### src/rtl/adc_sample_fifo.sv
// rtl/adc_sample_fifo.sv - ADC word capture: offset-binary to left-aligned two's complement,
// buffered in a first-word-fall-through FIFO with drop flag and saturating drop counter.
module adc_sample_fifo #(
  parameter int DEPTH = 8,
  parameter int OUT_W = 16,
  localparam int AW = $clog2(DEPTH)
) (
  input  logic             sclk,
  input  logic             rst,
  input  logic             en,
  output logic             adc_rx_en,
  input  logic             adc_done_tick,
  input  logic [11:0]      adc_din,
  output logic [OUT_W-1:0] m_data,
  output logic             m_valid,
  input  logic             m_ready,
  output logic [AW:0]      level,
  output logic             full,
  output logic             overflow,
  output logic [7:0]       ovf_cnt,
  input  logic             clr_ovf
);

  localparam logic [AW:0] FULL_LVL = (AW+1)'(DEPTH);

  logic [OUT_W-1:0] mem_q [DEPTH];
  logic [AW-1:0]    wr_ptr_q, wr_ptr_d;
  logic [AW-1:0]    rd_ptr_q, rd_ptr_d;
  logic [AW:0]      level_q, level_d;
  logic             ovf_q, ovf_d;
  logic [7:0]       ovf_cnt_q, ovf_cnt_d;
  logic             push_req, push, pop, drop;
  logic [OUT_W-1:0] word;

  assign full      = (level_q == FULL_LVL);
  assign m_valid   = (level_q != '0);
  assign adc_rx_en = en & ~full;
  assign m_data    = m_valid ? mem_q[rd_ptr_q] : '0;
  assign level     = level_q;
  assign overflow  = ovf_q;
  assign ovf_cnt   = ovf_cnt_q;

  // A full FIFO still accepts a sample when the head leaves in the same cycle.
  assign push_req = adc_done_tick & en;
  assign pop      = m_valid & m_ready;
  assign push     = push_req & (~full | pop);
  assign drop     = push_req & full & ~pop;

  always_comb begin
    word = '0;
    word[OUT_W-1 -: 12] = {~adc_din[11], adc_din[10:0]};
  end

  always_comb begin
    wr_ptr_d  = wr_ptr_q;
    rd_ptr_d  = rd_ptr_q;
    level_d   = level_q;
    ovf_d     = ovf_q;
    ovf_cnt_d = ovf_cnt_q;
    if (push) wr_ptr_d = wr_ptr_q + AW'(1);
    if (pop)  rd_ptr_d = rd_ptr_q + AW'(1);
    case ({push, pop})
      2'b10:   level_d = level_q + (AW+1)'(1);
      2'b01:   level_d = level_q - (AW+1)'(1);
      default: level_d = level_q;
    endcase
    // Clearing wins over a drop landing on the same edge.
    if (clr_ovf) begin
      ovf_d     = 1'b0;
      ovf_cnt_d = 8'd0;
    end else if (drop) begin
      ovf_d = 1'b1;
      if (ovf_cnt_q != 8'hFF) ovf_cnt_d = ovf_cnt_q + 8'd1;
    end
  end

  always_ff @(posedge sclk or posedge rst) begin
    if (rst) begin
      wr_ptr_q  <= '0;
      rd_ptr_q  <= '0;
      level_q   <= '0;
      ovf_q     <= 1'b0;
      ovf_cnt_q <= 8'd0;
    end else begin
      wr_ptr_q  <= wr_ptr_d;
      rd_ptr_q  <= rd_ptr_d;
      level_q   <= level_d;
      ovf_q     <= ovf_d;
      ovf_cnt_q <= ovf_cnt_d;
    end
  end

  always_ff @(posedge sclk) begin
    if (push) mem_q[wr_ptr_q] <= word;
  end

endmodule

### config.mk
export PLATFORM = ihp-sg13g2
export DESIGN_NAME = adc_sample_fifo
export DESIGN_NICKNAME = d
export VERILOG_FILES = /design/src/rtl/adc_sample_fifo.sv
export SDC_FILE = /design/constraint.sdc
export NUM_CORES = 1
export LEC_CHECK = 0
export BUFFER_PORTS_ARGS = -buffer_cell sg13g2_buf_4
export CORE_MARGIN = 20
export CORE_UTILIZATION = 50
export CTS_CLUSTER_DIAMETER = 150
export DETAILED_ROUTE_END_ITERATION = 16
export PLACE_DENSITY_LB_ADDON = 0.08
export SLEW_MARGIN = 20
export SYNTH_ARGS = -nofsm -noshare
export SYNTH_HDL_FRONTEND = slang
export SYNTH_SLANG_ARGS = --single-unit
### constraint.sdc
create_clock -name sclk -period 1.5 [get_ports sclk]
set_input_delay 0.15 -clock sclk [delete_from_list [all_inputs] [get_ports sclk]]
set_output_delay 0.15 -clock sclk [all_outputs]
set_load 0.03 [all_outputs]
==> impl_results.md, run 1 <==
* Clock Skew at 0.005811 ns
* CTS tree: done
* Clock sink count at 115
* Area delta synth->final at 33.16%
* Status: complete, but fails checks
* RSZ-0062 raised after global routing: yes
* Critical Path Most Common Cell: buf_8
* WL final at 18360 um
* Boundary pin count at 50
* Final net count at 647
* Routability Congestion at 0.4907
* Total CTS buffers at 49
* Drt pass-1 iters at 4
* Routed via count at 3748
* Tapcells at 0
* Worst-path fanout max at 4
* Design Area, Final at 13320 um2
* First-pass GRT wire length at 28720 um
* Max-capacitance violation count at 0
* Hold path startpoint: adc_din[9]
* Die Y at 181.4 um
* Max-slew violations at 0
* Setup tns final at -0.04386 ns
* Synth warnings at 1
* Bufs on Longest Clock Path at 3
* Drc violations at 0
* Routed vias/inst at 5.856
* Worst setup EP type: output port
* CTS Root Cell: buf_8
* Hold Path Depth at 2
* Clk slew on worst S/H paths at 0.02 ns
* Avg Cell Area, Syn at 24.39 um2
* Min Tclk post-route at 1.528 ns
* Largest net degree at the start of global routing at 17
* Biggest area consumer among synthesized cells: dfrbpq_1
* Most area-consuming cells after synthesis: dfrbpq_1, mux2_1, mux4_1
* Share of cells above drive strength 1 at 19.84%
* Crit-path cells: or4_1, buf_8, and2_2, buf_8, buf_8, a22oi_1, inv_1, buf_8
* Slowest cell delay on critical path at 0.25 ns
* End of the worst register-to-register path: mem_q[0][6]
* IO buf count at 45
* Cells after Synth at 410
* R2r startpoint: level[0]
* Final WS setup at -0.02787 ns
* Max_slew headroom at 84.66%
* Fmax at 654.5 MHz
* Clock latency on the worst-skew pair at 0.36 ns
* Synth Register Bits at 115
* Final setup vio count at 4
* Cell variety after synth at 31
* Die area at 32920 um2
* Antenna viol nets, final at 0
* Area of the mapped netlist at 10000 um2
* H-tree Lvls at 5
* Antenna cell count at 0
* Worst Hold Path EP: mem_q[4][9]
* All-Layer GR Usage at 7.656%
* Period utilization at 101.9%
* Dpl ws at 0.07047 ns
* Worst min path class: primary input to flop
* Slew @ Worst Pin at 0.3846 ns
* # rows at 36
* Vias in the first global route at 4082
* Pleak at 490.6 nW
* Slowest-stage cell, CP: or4_1
* Final hold vios at 0
* Seq/Total Area, Yosys at 56.33%
* Iteration-0 DRC Markers at 204
* Failing checks: max-fanout violations, negative setup slack
* Hpwl dp at 12620 um
* Antenna violations before repair at 0
* Core footprint at 19200 um2
* Peak VDD IR at 0.02060 V
* Internal reg-to-reg setup slack at 0.12 ns
* DP Area at 11330 um2
* Crit path kind: flop to output port
* Critical path arrival at 1.38 ns
* Max-fanout violation count at 1
* Per-cell routed wire length at 28.69 um
* Die width at 181.4 um
* Reg2reg path depth at 7
* Final global-route overflow total at 0
* Ys flop type: dfrbpq_1
* Critical Path Source Type: flop
* Initial core utilization at 52.08%
* Req. time, crit path at 1.35 ns
* Post-synth top area share at 56.33%
* PD cells at 1127 nW/um2
==> critical path: cells and delay by family (launching register included) <==
family	cells	cell delay (ns)
AND/OR/NAND/NOR	2	0.35
AO/OA/AOI/OAI	1	0.07
buffers and inverters	5	0.42
flip-flops	1	0.18
==> routing by layer <==
metal	track usage (%)	vias to the layer above	wire length, um
Metal4	0.4475	0	397
Metal2	19.62	1749	10190
Metal3	11.56	51	7773
Metal5	0	-	0
Metal1	-	1948	-
==> worst max-delay path by stage <==
stage                             start           to  slack, ns  depth (start not counted)
after floorplan                level[2]   ovf_cnt[1]       0.11                          5
after global placement          m_ready   ovf_cnt[3]       0.19                          7
after detailed placement  adc_done_tick  mem_q[2][2]       0.07                          6
after CTS                      level[0]    m_data[8]      -0.03                          7
after global routing           level[0]    m_data[5]       -0.1                          8
final                          level[0]    m_data[5]      -0.03                          8
==> Yosys cell counts, types with 3 or more instances <==
master / instances
buf_1: 20
mux4_1: 24
a21oi_1: 3
inv_1: 20
nand3_1: 11
nor3_1: 6
nand3b_1: 3
buf_8: 4
a221oi_1: 3
nand2_1: 8
and2_1: 7
buf_2: 12
nor2_1: 14
dfrbpq_1: 115
buf_4: 7
nand4_1: 6
xnor2_1: 6
a22oi_1: 14
nor2b_1: 6
o21ai_1: 6
and4_1: 3
mux2_1: 99
==> metrics by stage <==
stage,std cells,util [%],power (mW),hold WS (ns)
after floorplan,508,-,9.114,0.2694
after global placement,553,59.02,10.25,0.2879
after detailed placement,553,59.02,10.28,0.2863
after CTS,628,68.52,14.99,0.0002606
after global routing,640,69.35,15.59,0.001324
final,640,69.35,15.00,0.01554
==> cells by family after synthesis <==
group,Yosys count,share of synthesized area (%)
buf+inv,63,5.588
flops,115,56.33
other cells,2,0.1451
mux,123,27.11
simple gates,74,7.040
xor+xnor,7,1.016
compound gates,26,2.771
==> cell type report <==
class | count | area [um2]
inverters | 20 | 108.9
flip-flops and latches | 115 | 5645
fillers | 807 | 5886
clock inverters | 13 | 70.76
clock buffers | 49 | 1504
multi-input cells | 230 | 3799
repair buffers | 113 | 1464
tie cells | 100 | 725.8
==> cells in the final DEF (no fill, tap or decap), types with 14 or more instances in the layout <==
master    synthesis  routed
tiehi             1      96
buf_4             7      53
mux4_1           24      24
buf_1            20      37
nor2_1           14      14
buf_16            0      16
mux2_1           99      99
a22oi_1          14      14
buf_8             4      44
dfrbpq_1        115     109
inv_1            20      33
==> where the power goes <==
group          internal (mW)  switching, mW
Combinational           2.35           1.62
Sequential              6.04          0.547
Clock                   3.18           1.26
Total                   11.6           3.43
==> flip-flops by register name, indices dropped and copies added, names as in the netlist <==
register	flops
rd_ptr_q	3
ovf_cnt	8
wr_ptr_q	3
overflow	1
level	4
mem_q	96
==> what timing repair did <==
action | 4_1_cts | 5_1_grt
endpoints found under the hold margin | 9 | 5
hold buffers | 4 | 4
pin swaps | 3 | 3
setup buffers | 9 | 8
resized for setup | 19 | 4
endpoints found under the setup margin | 12 | 21
No activity file was read; power rests on OpenSTA's default activity.
==> run 2: changes to the inputs <==
- REMOVE_ABC_BUFFERS: unset -> 1
==> run 2 against run 1 <==
The flow still finishes with violations (max-fanout violations, negative setup slack). Sequential power fell by 0.8%. Flip-flop and latch count did not move. Wire length fell by 4.2%. Non-clock buffer count rose by 5. Largest power group unchanged. Cell count rose by 0.78%. Via count fell by 1.3%. Register-to-register slack barely moved. Die area did not move. Clock power fell by 1%. Maximum frequency rose by 1.6%. Worst hold slack got worse by 0.0031 ns. Clock skew rose by 0.014 ns.
==> impl_results.md, run 2 (synthesis results as in run 1) <==
* Min Tclk post-route at 1.504 ns (-0.02390 ns)
* Antenna viol nets, final at 0 (unchanged)
* Failing checks: max-fanout violations, negative setup slack
* Antenna cell count at 0 (unchanged)
* Largest reg by FF count: mem_q
* Drt pass-1 iters at 4 (unchanged)
* Commonest non-fill, non-tap cells in the layout: dfrbpq_1, mux2_1, tiehi
* Final net count at 652 (+0.77%)
* Worst Hold Path EP: mem_q[1][4]
* First-pass GRT wire length at 27720 um (-3.5%)
* Period utilization at 100.3% (-1.6 points)
* Final hold vios at 0 (unchanged)
* Hold path startpoint: adc_din[4]
* Fmax at 664.9 MHz (+1.6%)
* H-tree Lvls at 5 (unchanged)
* Reg2reg path depth at 6 (-1)
* Core footprint at 19200 um2 (unchanged)
* All-Layer GR Usage at 7.382% (-0.27 points)
* RSZ-0062 raised after global routing: yes
* Largest register FFs at 96 (unchanged)
* R2r startpoint: level[2]
* Setup tns final at -0.003965 ns (+0.03989 ns)
* Internal reg-to-reg setup slack at 0.13 ns (about the same)
* Crit path kind: flop to output port
* Max-capacitance violation count at 0 (unchanged)
* Vias in the first global route at 4016 (-1.6%)
* Total CTS buffers at 49 (unchanged)
* Boundary pin count at 50 (unchanged)
* Critical Path Source Type: flop
* Clock sink count at 115 (unchanged)
* Peak VDD IR at 0.02529 V (+23%)
* PD cells at 1116 nW/um2 (-0.98%)
* Final global-route overflow total at 0 (unchanged)
* Clk slew on worst S/H paths at 0.03 ns (about the same)
* CTS tree: done
* Die Y at 181.4 um (unchanged)
* Slowest-stage cell, CP: or4_1
* Req. time, crit path at 1.35 ns (about the same)
* Tapcells at 0 (unchanged)
* Final setup vio count at 1 (-3)
* Routed vias/inst at 5.736 (-2.0%)
* Area delta synth->final at 33.27% (about the same)
* Initial core utilization at 52.08% (unchanged)
* Worst-path fanout max at 4 (unchanged)
* Dpl ws at -0.03101 ns (-0.1015 ns)
* Worst setup EP type: output port
* Per-cell routed wire length at 27.28 um (-4.9%)
* End of the worst register-to-register path: mem_q[0][6]
* CTS Root Cell: buf_8
* Max_slew headroom at 85.99% (+1.3 points)
* Die area at 32920 um2 (unchanged)
* Most common cell after layout, fill and taps aside: dfrbpq_1
* Finished Core Util at 69.41% (about the same)
* Drc violations at 0 (unchanged)
* Critical path arrival at 1.35 ns (-0.03 ns)
* Worst min path class: primary input to flop
* Routability Congestion at 0.4937 (+0.61%)
* Die width at 181.4 um (unchanged)
* Crit-path cells: or4_1, buf_8, and2_2, buf_1, a22oi_1, inv_1, buf_4
* Tot Pwr at 14.87 mW (-0.89%)
* Iteration-0 DRC Markers at 183 (-10%)
* Bufs on Longest Clock Path at 3 (unchanged)
* Max-slew violations at 0 (unchanged)
* Hold Path Depth at 2 (unchanged)
* Pleak at 488.0 nW (-0.54%)
* Final WS setup at -0.003965 ns (+0.02390 ns)
* Clock latency on the worst-skew pair at 0.37 ns (about the same)
* Slowest cell delay on critical path at 0.24 ns (about the same)
* Crit path launch: level[1]
* Slew @ Worst Pin at 0.3514 ns (-0.03317 ns)
* IO buf count at 45 (unchanged)
* # rows at 36 (unchanged)
* Max-fanout violation count at 1 (unchanged)
* WL final at 17600 um (-4.2%)
* Antenna violations before repair at 0 (unchanged)
* Largest net degree at the start of global routing at 17 (unchanged)
* Clock Skew at 0.02011 ns (+0.01430 ns)
* Routed via count at 3700 (-1.3%)
* Hpwl dp at 12330 um (-2.3%)
* Share of cells above drive strength 1 at 19.53% (-0.31 points)
* Status: complete, but fails checks
## run 2: changes by cell type in the layout (fill, tap and decap cells not counted)
cell	previous run	this run
dfrbpq_1	109	110
inv_1	33	32
dlygate4sd3_1	8	11
buf_1	37	40
buf_4	53	49
dfrbpq_2	6	5
buf_8	44	42
buf_2	4	9
inv_2	0	1
## run 2: critical path: cells and delay by family (launching register included)
family                 cells  cell delay [ns]
buffers and inverters      4             0.35
AO/OA/AOI/OAI              1             0.12
AND/OR/NAND/NOR            2             0.34
flip-flops                 1             0.18
## run 2: worst max-delay path by stage
stage / endpoint / slack, ns / cells past startpoint
2_1_floorplan: m_data[10] / -0.1 / 3
3_3_place_gp: mem_q[2][5] / -0.02 / 5
3_5_place_dp: mem_q[2][5] / -0.03 / 5
4_1_cts: m_data[5] / -0.03 / 7
5_1_grt: m_data[5] / -0.07 / 7
6_report: m_data[7] / -0.004 / 7
## run 2: cell type report
| class | instances | area (um2) |
|---|---|---|
| Inverter | 20 | 110.7 |
| Clock buffer | 49 | 1504 |
| Sequential cell | 115 | 5643 |
| Tie cell | 100 | 725.8 |
| Fill cell | 824 | 5875 |
| Clock inverter | 13 | 70.76 |
| Timing Repair Buffer | 118 | 1475 |
| Multi-Input combinational cell | 230 | 3799 |
## run 2: stage by stage
step / instance area (um2) / std cells / hold slack (ns)
global placement: 11300 / 550 / 0.2860
global route: 13330 / 645 / 0.002996
floorplan: 10260 / 465 / 0.2027
CTS: 13170 / 632 / 0.0004869
detailed placement: 11300 / 550 / 0.2829
finish: 13330 / 645 / 0.01245
## run 2: where the power goes
part / switching [mW] / total, mW / internal, mW
combinational: 1.65 / 3.94 / 2.29
clock: 1.22 / 4.39 / 3.18
sequential: 0.498 / 6.54 / 6.04
## run 2: per-layer routing
| metal | GRT usage [%] | wire, um | share of wire, % | up-vias |
|---|---|---|---|---|
| Metal4 | 0 | 128 | 0.73 | 2 |
| Metal5 | 0 | 7 | 0.040 | - |
| Metal2 | 18.05 | 9574 | 54 | 1695 |
| Metal1 | - | - | - | 1962 |
| Metal3 | 12.14 | 7885 | 45 | 41 |
## run 2: repair_timing
| action | 4_1_cts | 5_1_grt |
|---|---|---|
| resized for setup | 15 | 4 |
| pin swaps | 4 | 9 |
| endpoints found under the setup margin | 19 | 16 |
| setup buffers | 13 | 9 |
| hold buffers | 7 | 4 |
| hold endpoints to repair | 27 | 17 |
==> run 3: changes to the inputs <==
- RECOVER_POWER: unset -> 25
==> run 3 against run 2 <==
The run still ends with max-fanout violations, negative setup slack unresolved. Power decreased by 0.11%. Cell area down 0.64%. Clock skew increased by 0.0022 ns. Flip-flop and latch count is the same. Non-clock buffer count is the same. Clock power is essentially flat. Register-to-register slack worse by 0.06 ns. Setup slack improved by 0.0014 ns. Die area stayed put. First-iteration DRC count decreased by 9.3%. Largest cell class unchanged.
==> impl_results.md, run 3 (synthesis results as in run 1) <==
* Status: complete, but fails checks
* Failing checks: max-fanout violations, negative setup slack
* CTS tree: done
* Critical path arrival at 1.35 ns (about the same)
* Die Y at 181.4 um (unchanged)
* Most common cell after layout, fill and taps aside: dfrbpq_1
* Drc violations at 0 (unchanged)
* Slowest cell delay on critical path at 0.23 ns (about the same)
* Antenna cell count at 0 (unchanged)
* Slew @ Worst Pin at 0.3540 ns (+0.002604 ns)
* Clock sink count at 115 (unchanged)
* Hold Path Depth at 2 (unchanged)
* Peak VDD IR at 0.02523 V (-0.27%)
* Antenna violations before repair at 0 (unchanged)
* Worst Hold Path EP: mem_q[1][4]
* H-tree Lvls at 5 (unchanged)
* Combinational power share at 26.4% (about the same)
* Drt pass-1 iters at 4 (unchanged)
* Vias in the first global route at 4016 (unchanged)
* Metal2 wire length at 9565 um (about the same)
* Commonest non-fill, non-tap cells in the layout: dfrbpq_1, mux2_1, tiehi
* Crit-path cells: or4_1, buf_8, and2_2, buf_1, a22oi_1, inv_1, buf_4
* Min Tclk post-route at 1.503 ns (-0.001385 ns)
* Req. time, crit path at 1.35 ns (about the same)
* Internal reg-to-reg setup slack at 0.07 ns (-0.06 ns)
* Final net count at 652 (unchanged)
* Hpwl dp at 12330 um (unchanged)
* P_int at 11.50 mW (-0.12%)
* Final setup vio count at 1 (unchanged)
* Total CTS buffers at 49 (unchanged)
* Placed cell count at 550 (unchanged)
* Max-fanout violation count at 1 (unchanged)
* Area delta synth->final at 32.42%
* Critical Path Source Type: flop
* Worst-path fanout max at 4 (unchanged)
* Worst path top cell family by delay: buffers and inverters
* Period utilization at 100.2% (about the same)
* IO buf count at 45 (unchanged)
* PD cells at 1122 nW/um2 (+0.53%)
* Die area at 32920 um2 (unchanged)
* Max-slew violations at 0 (unchanged)
* Core footprint at 19200 um2 (unchanged)
* Per-cell routed wire length at 27.33 um (+0.19%)
* R2r startpoint: level[3]
* Tapcells at 0 (unchanged)
* Clk slew on worst S/H paths at 0.03 ns (about the same)
* Max-capacitance violation count at 0 (unchanged)
* All-Layer GR Usage at 7.382% (unchanged)
* Pleak at 489.2 nW (+0.25%)
* Layout filler cell count at 836 (+1.5%)
* Boundary pin count at 50 (unchanged)
* Worst min path class: primary input to flop
* Initial core utilization at 52.08% (unchanged)
* Final hold vios at 0 (unchanged)
* DP Area at 11300 um2 (unchanged)
* Antenna viol nets, final at 0 (unchanged)
* Hold path startpoint: adc_din[4]
* Sequential share of power at 44.0% (about the same)
* WP buf/inv at 4 (unchanged)
* # rows at 36 (unchanged)
* Slowest-stage cell, CP: or4_1
* Share of cells above drive strength 1 at 17.52% (-2.0 points)
* Final WS setup at -0.002580 ns (+0.001385 ns)
* RSZ-0062 raised after global routing: yes
* Iteration-0 DRC Markers at 166 (-9.3%)
* Largest register FFs at 96 (unchanged)
* Routability Congestion at 0.4937 (unchanged)
* Routed wl Metal3 at 7890 um (about the same)
* Routed vias/inst at 5.733 (about the same)
* Largest reg by FF count: mem_q
* Largest net degree at the start of global routing at 17 (unchanged)
* Die width at 181.4 um (unchanged)
* Finished Layout Cells at 645 (unchanged)
* Reg2reg path depth at 6 (unchanged)
* WL final at 17630 um (+0.19%)
* Tot Pwr at 14.85 mW (-0.11%)
* Sw Ratio at 22.59% (about the same)
* Fmax at 665.5 MHz (about the same)
* Clock latency on the worst-skew pair at 0.37 ns (about the same)
* Net Switching at 3.356 mW (about the same)
* Final global-route overflow total at 0 (unchanged)
* Clock share of power at 29.6% (about the same)
* End of the worst register-to-register path: mem_q[0][6]
* Design Area, Final at 13240 um2 (-0.64%)
* Metal4 wire length at 165 um (+29%)
* Routed via count at 3698 (-0.054%)
* Finished Core Util at 68.96% (-0.44 points)
* Worst setup EP type: output port
* Crit path kind: flop to output port
* Max_slew headroom at 85.88% (-0.10 points)
* First-pass GRT wire length at 27720 um (unchanged)
* Clock Skew at 0.02228 ns (+0.002172 ns)
* Bufs on Longest Clock Path at 3 (unchanged)
* CTS Root Cell: buf_8
==> run 3: cell count changes in the layout (fill, tap and decap cells not counted), sizes merged <==
cell         previous run  this run
buf                   156       155
dlygate4sd2             0         1
==> run 3: power by group through the flow <==
| stage | clock, mW | sequential [mW] | combinational [mW] |
|---|---|---|---|
| floorplan | 0 | 6.61 | 2.42 |
| global placement | 0 | 6.54 | 3.65 |
| detailed placement | 0 | 6.58 | 3.69 |
| CTS | 4.42 | 6.55 | 3.89 |
| global route | 4.60 | 6.65 | 4.20 |
| finish | 4.39 | 6.53 | 3.93 |
==> run 3: area by class of cell <==
class                      instances  area [um2]  area share (%)
clock buffer                      49        1504           11.36
tie                              100       725.8           5.480
timing repair buffer             118        1395           10.54
multi-input combinational        230        3794           28.65
sequential                       115        5643           42.61
inverter                          20       110.7          0.8357
clock inverter                    13       70.76          0.5343
==> run 3: what timing repair did <==
action                                 CTS  global route
gates resized for setup                 15             4
setup endpoints to repair               19            16
pin swaps                                4             9
setup buffers                           13             9
hold buffers                             7             4
endpoints found under the hold margin   27            17
==> run 3: worst max path at each step <==
stage	start	end	slack [ns]	cells past startpoint
after CTS	level[2]	m_data[5]	-0.03	7
final	level[1]	m_data[7]	-0.003	7
after detailed placement	level[2]	mem_q[2][5]	-0.03	5
after global placement	level[2]	mem_q[2][5]	-0.02	5
after floorplan	rd_ptr_q[0]	m_data[10]	-0.1	3
after global routing	level[1]	m_data[5]	-0.07	7
==> run 3: metal layers <==
layer	track usage (%)	share of wire [%]
Metal3	12.14	45
Metal4	0	0.94
Metal2	18.05	54
Metal5	0	0.040
==> run 3: worst reg2reg max path: cells and delay by family (launching register included) <==
family / cells / stage delay (ns)
buffers and inverters: 2 / 0.38
flip-flops: 1 / 0.21
AND/OR/NAND/NOR: 3 / 0.48
multiplexers: 1 / 0.23
==> run 3: per-stage QoR <==
stage          hold WS, ns  worst slack [ns]   TNS (ns)
2_1_floorplan       0.2027          -0.09866     -2.899
3_5_place_dp        0.2829          -0.03101    -0.1950
6_report           0.01187         -0.002580  -0.002580
3_3_place_gp        0.2860          -0.01665   -0.08939
4_1_cts          0.0004869          -0.03162   -0.07953
5_1_grt           0.002996          -0.07353    -0.5252
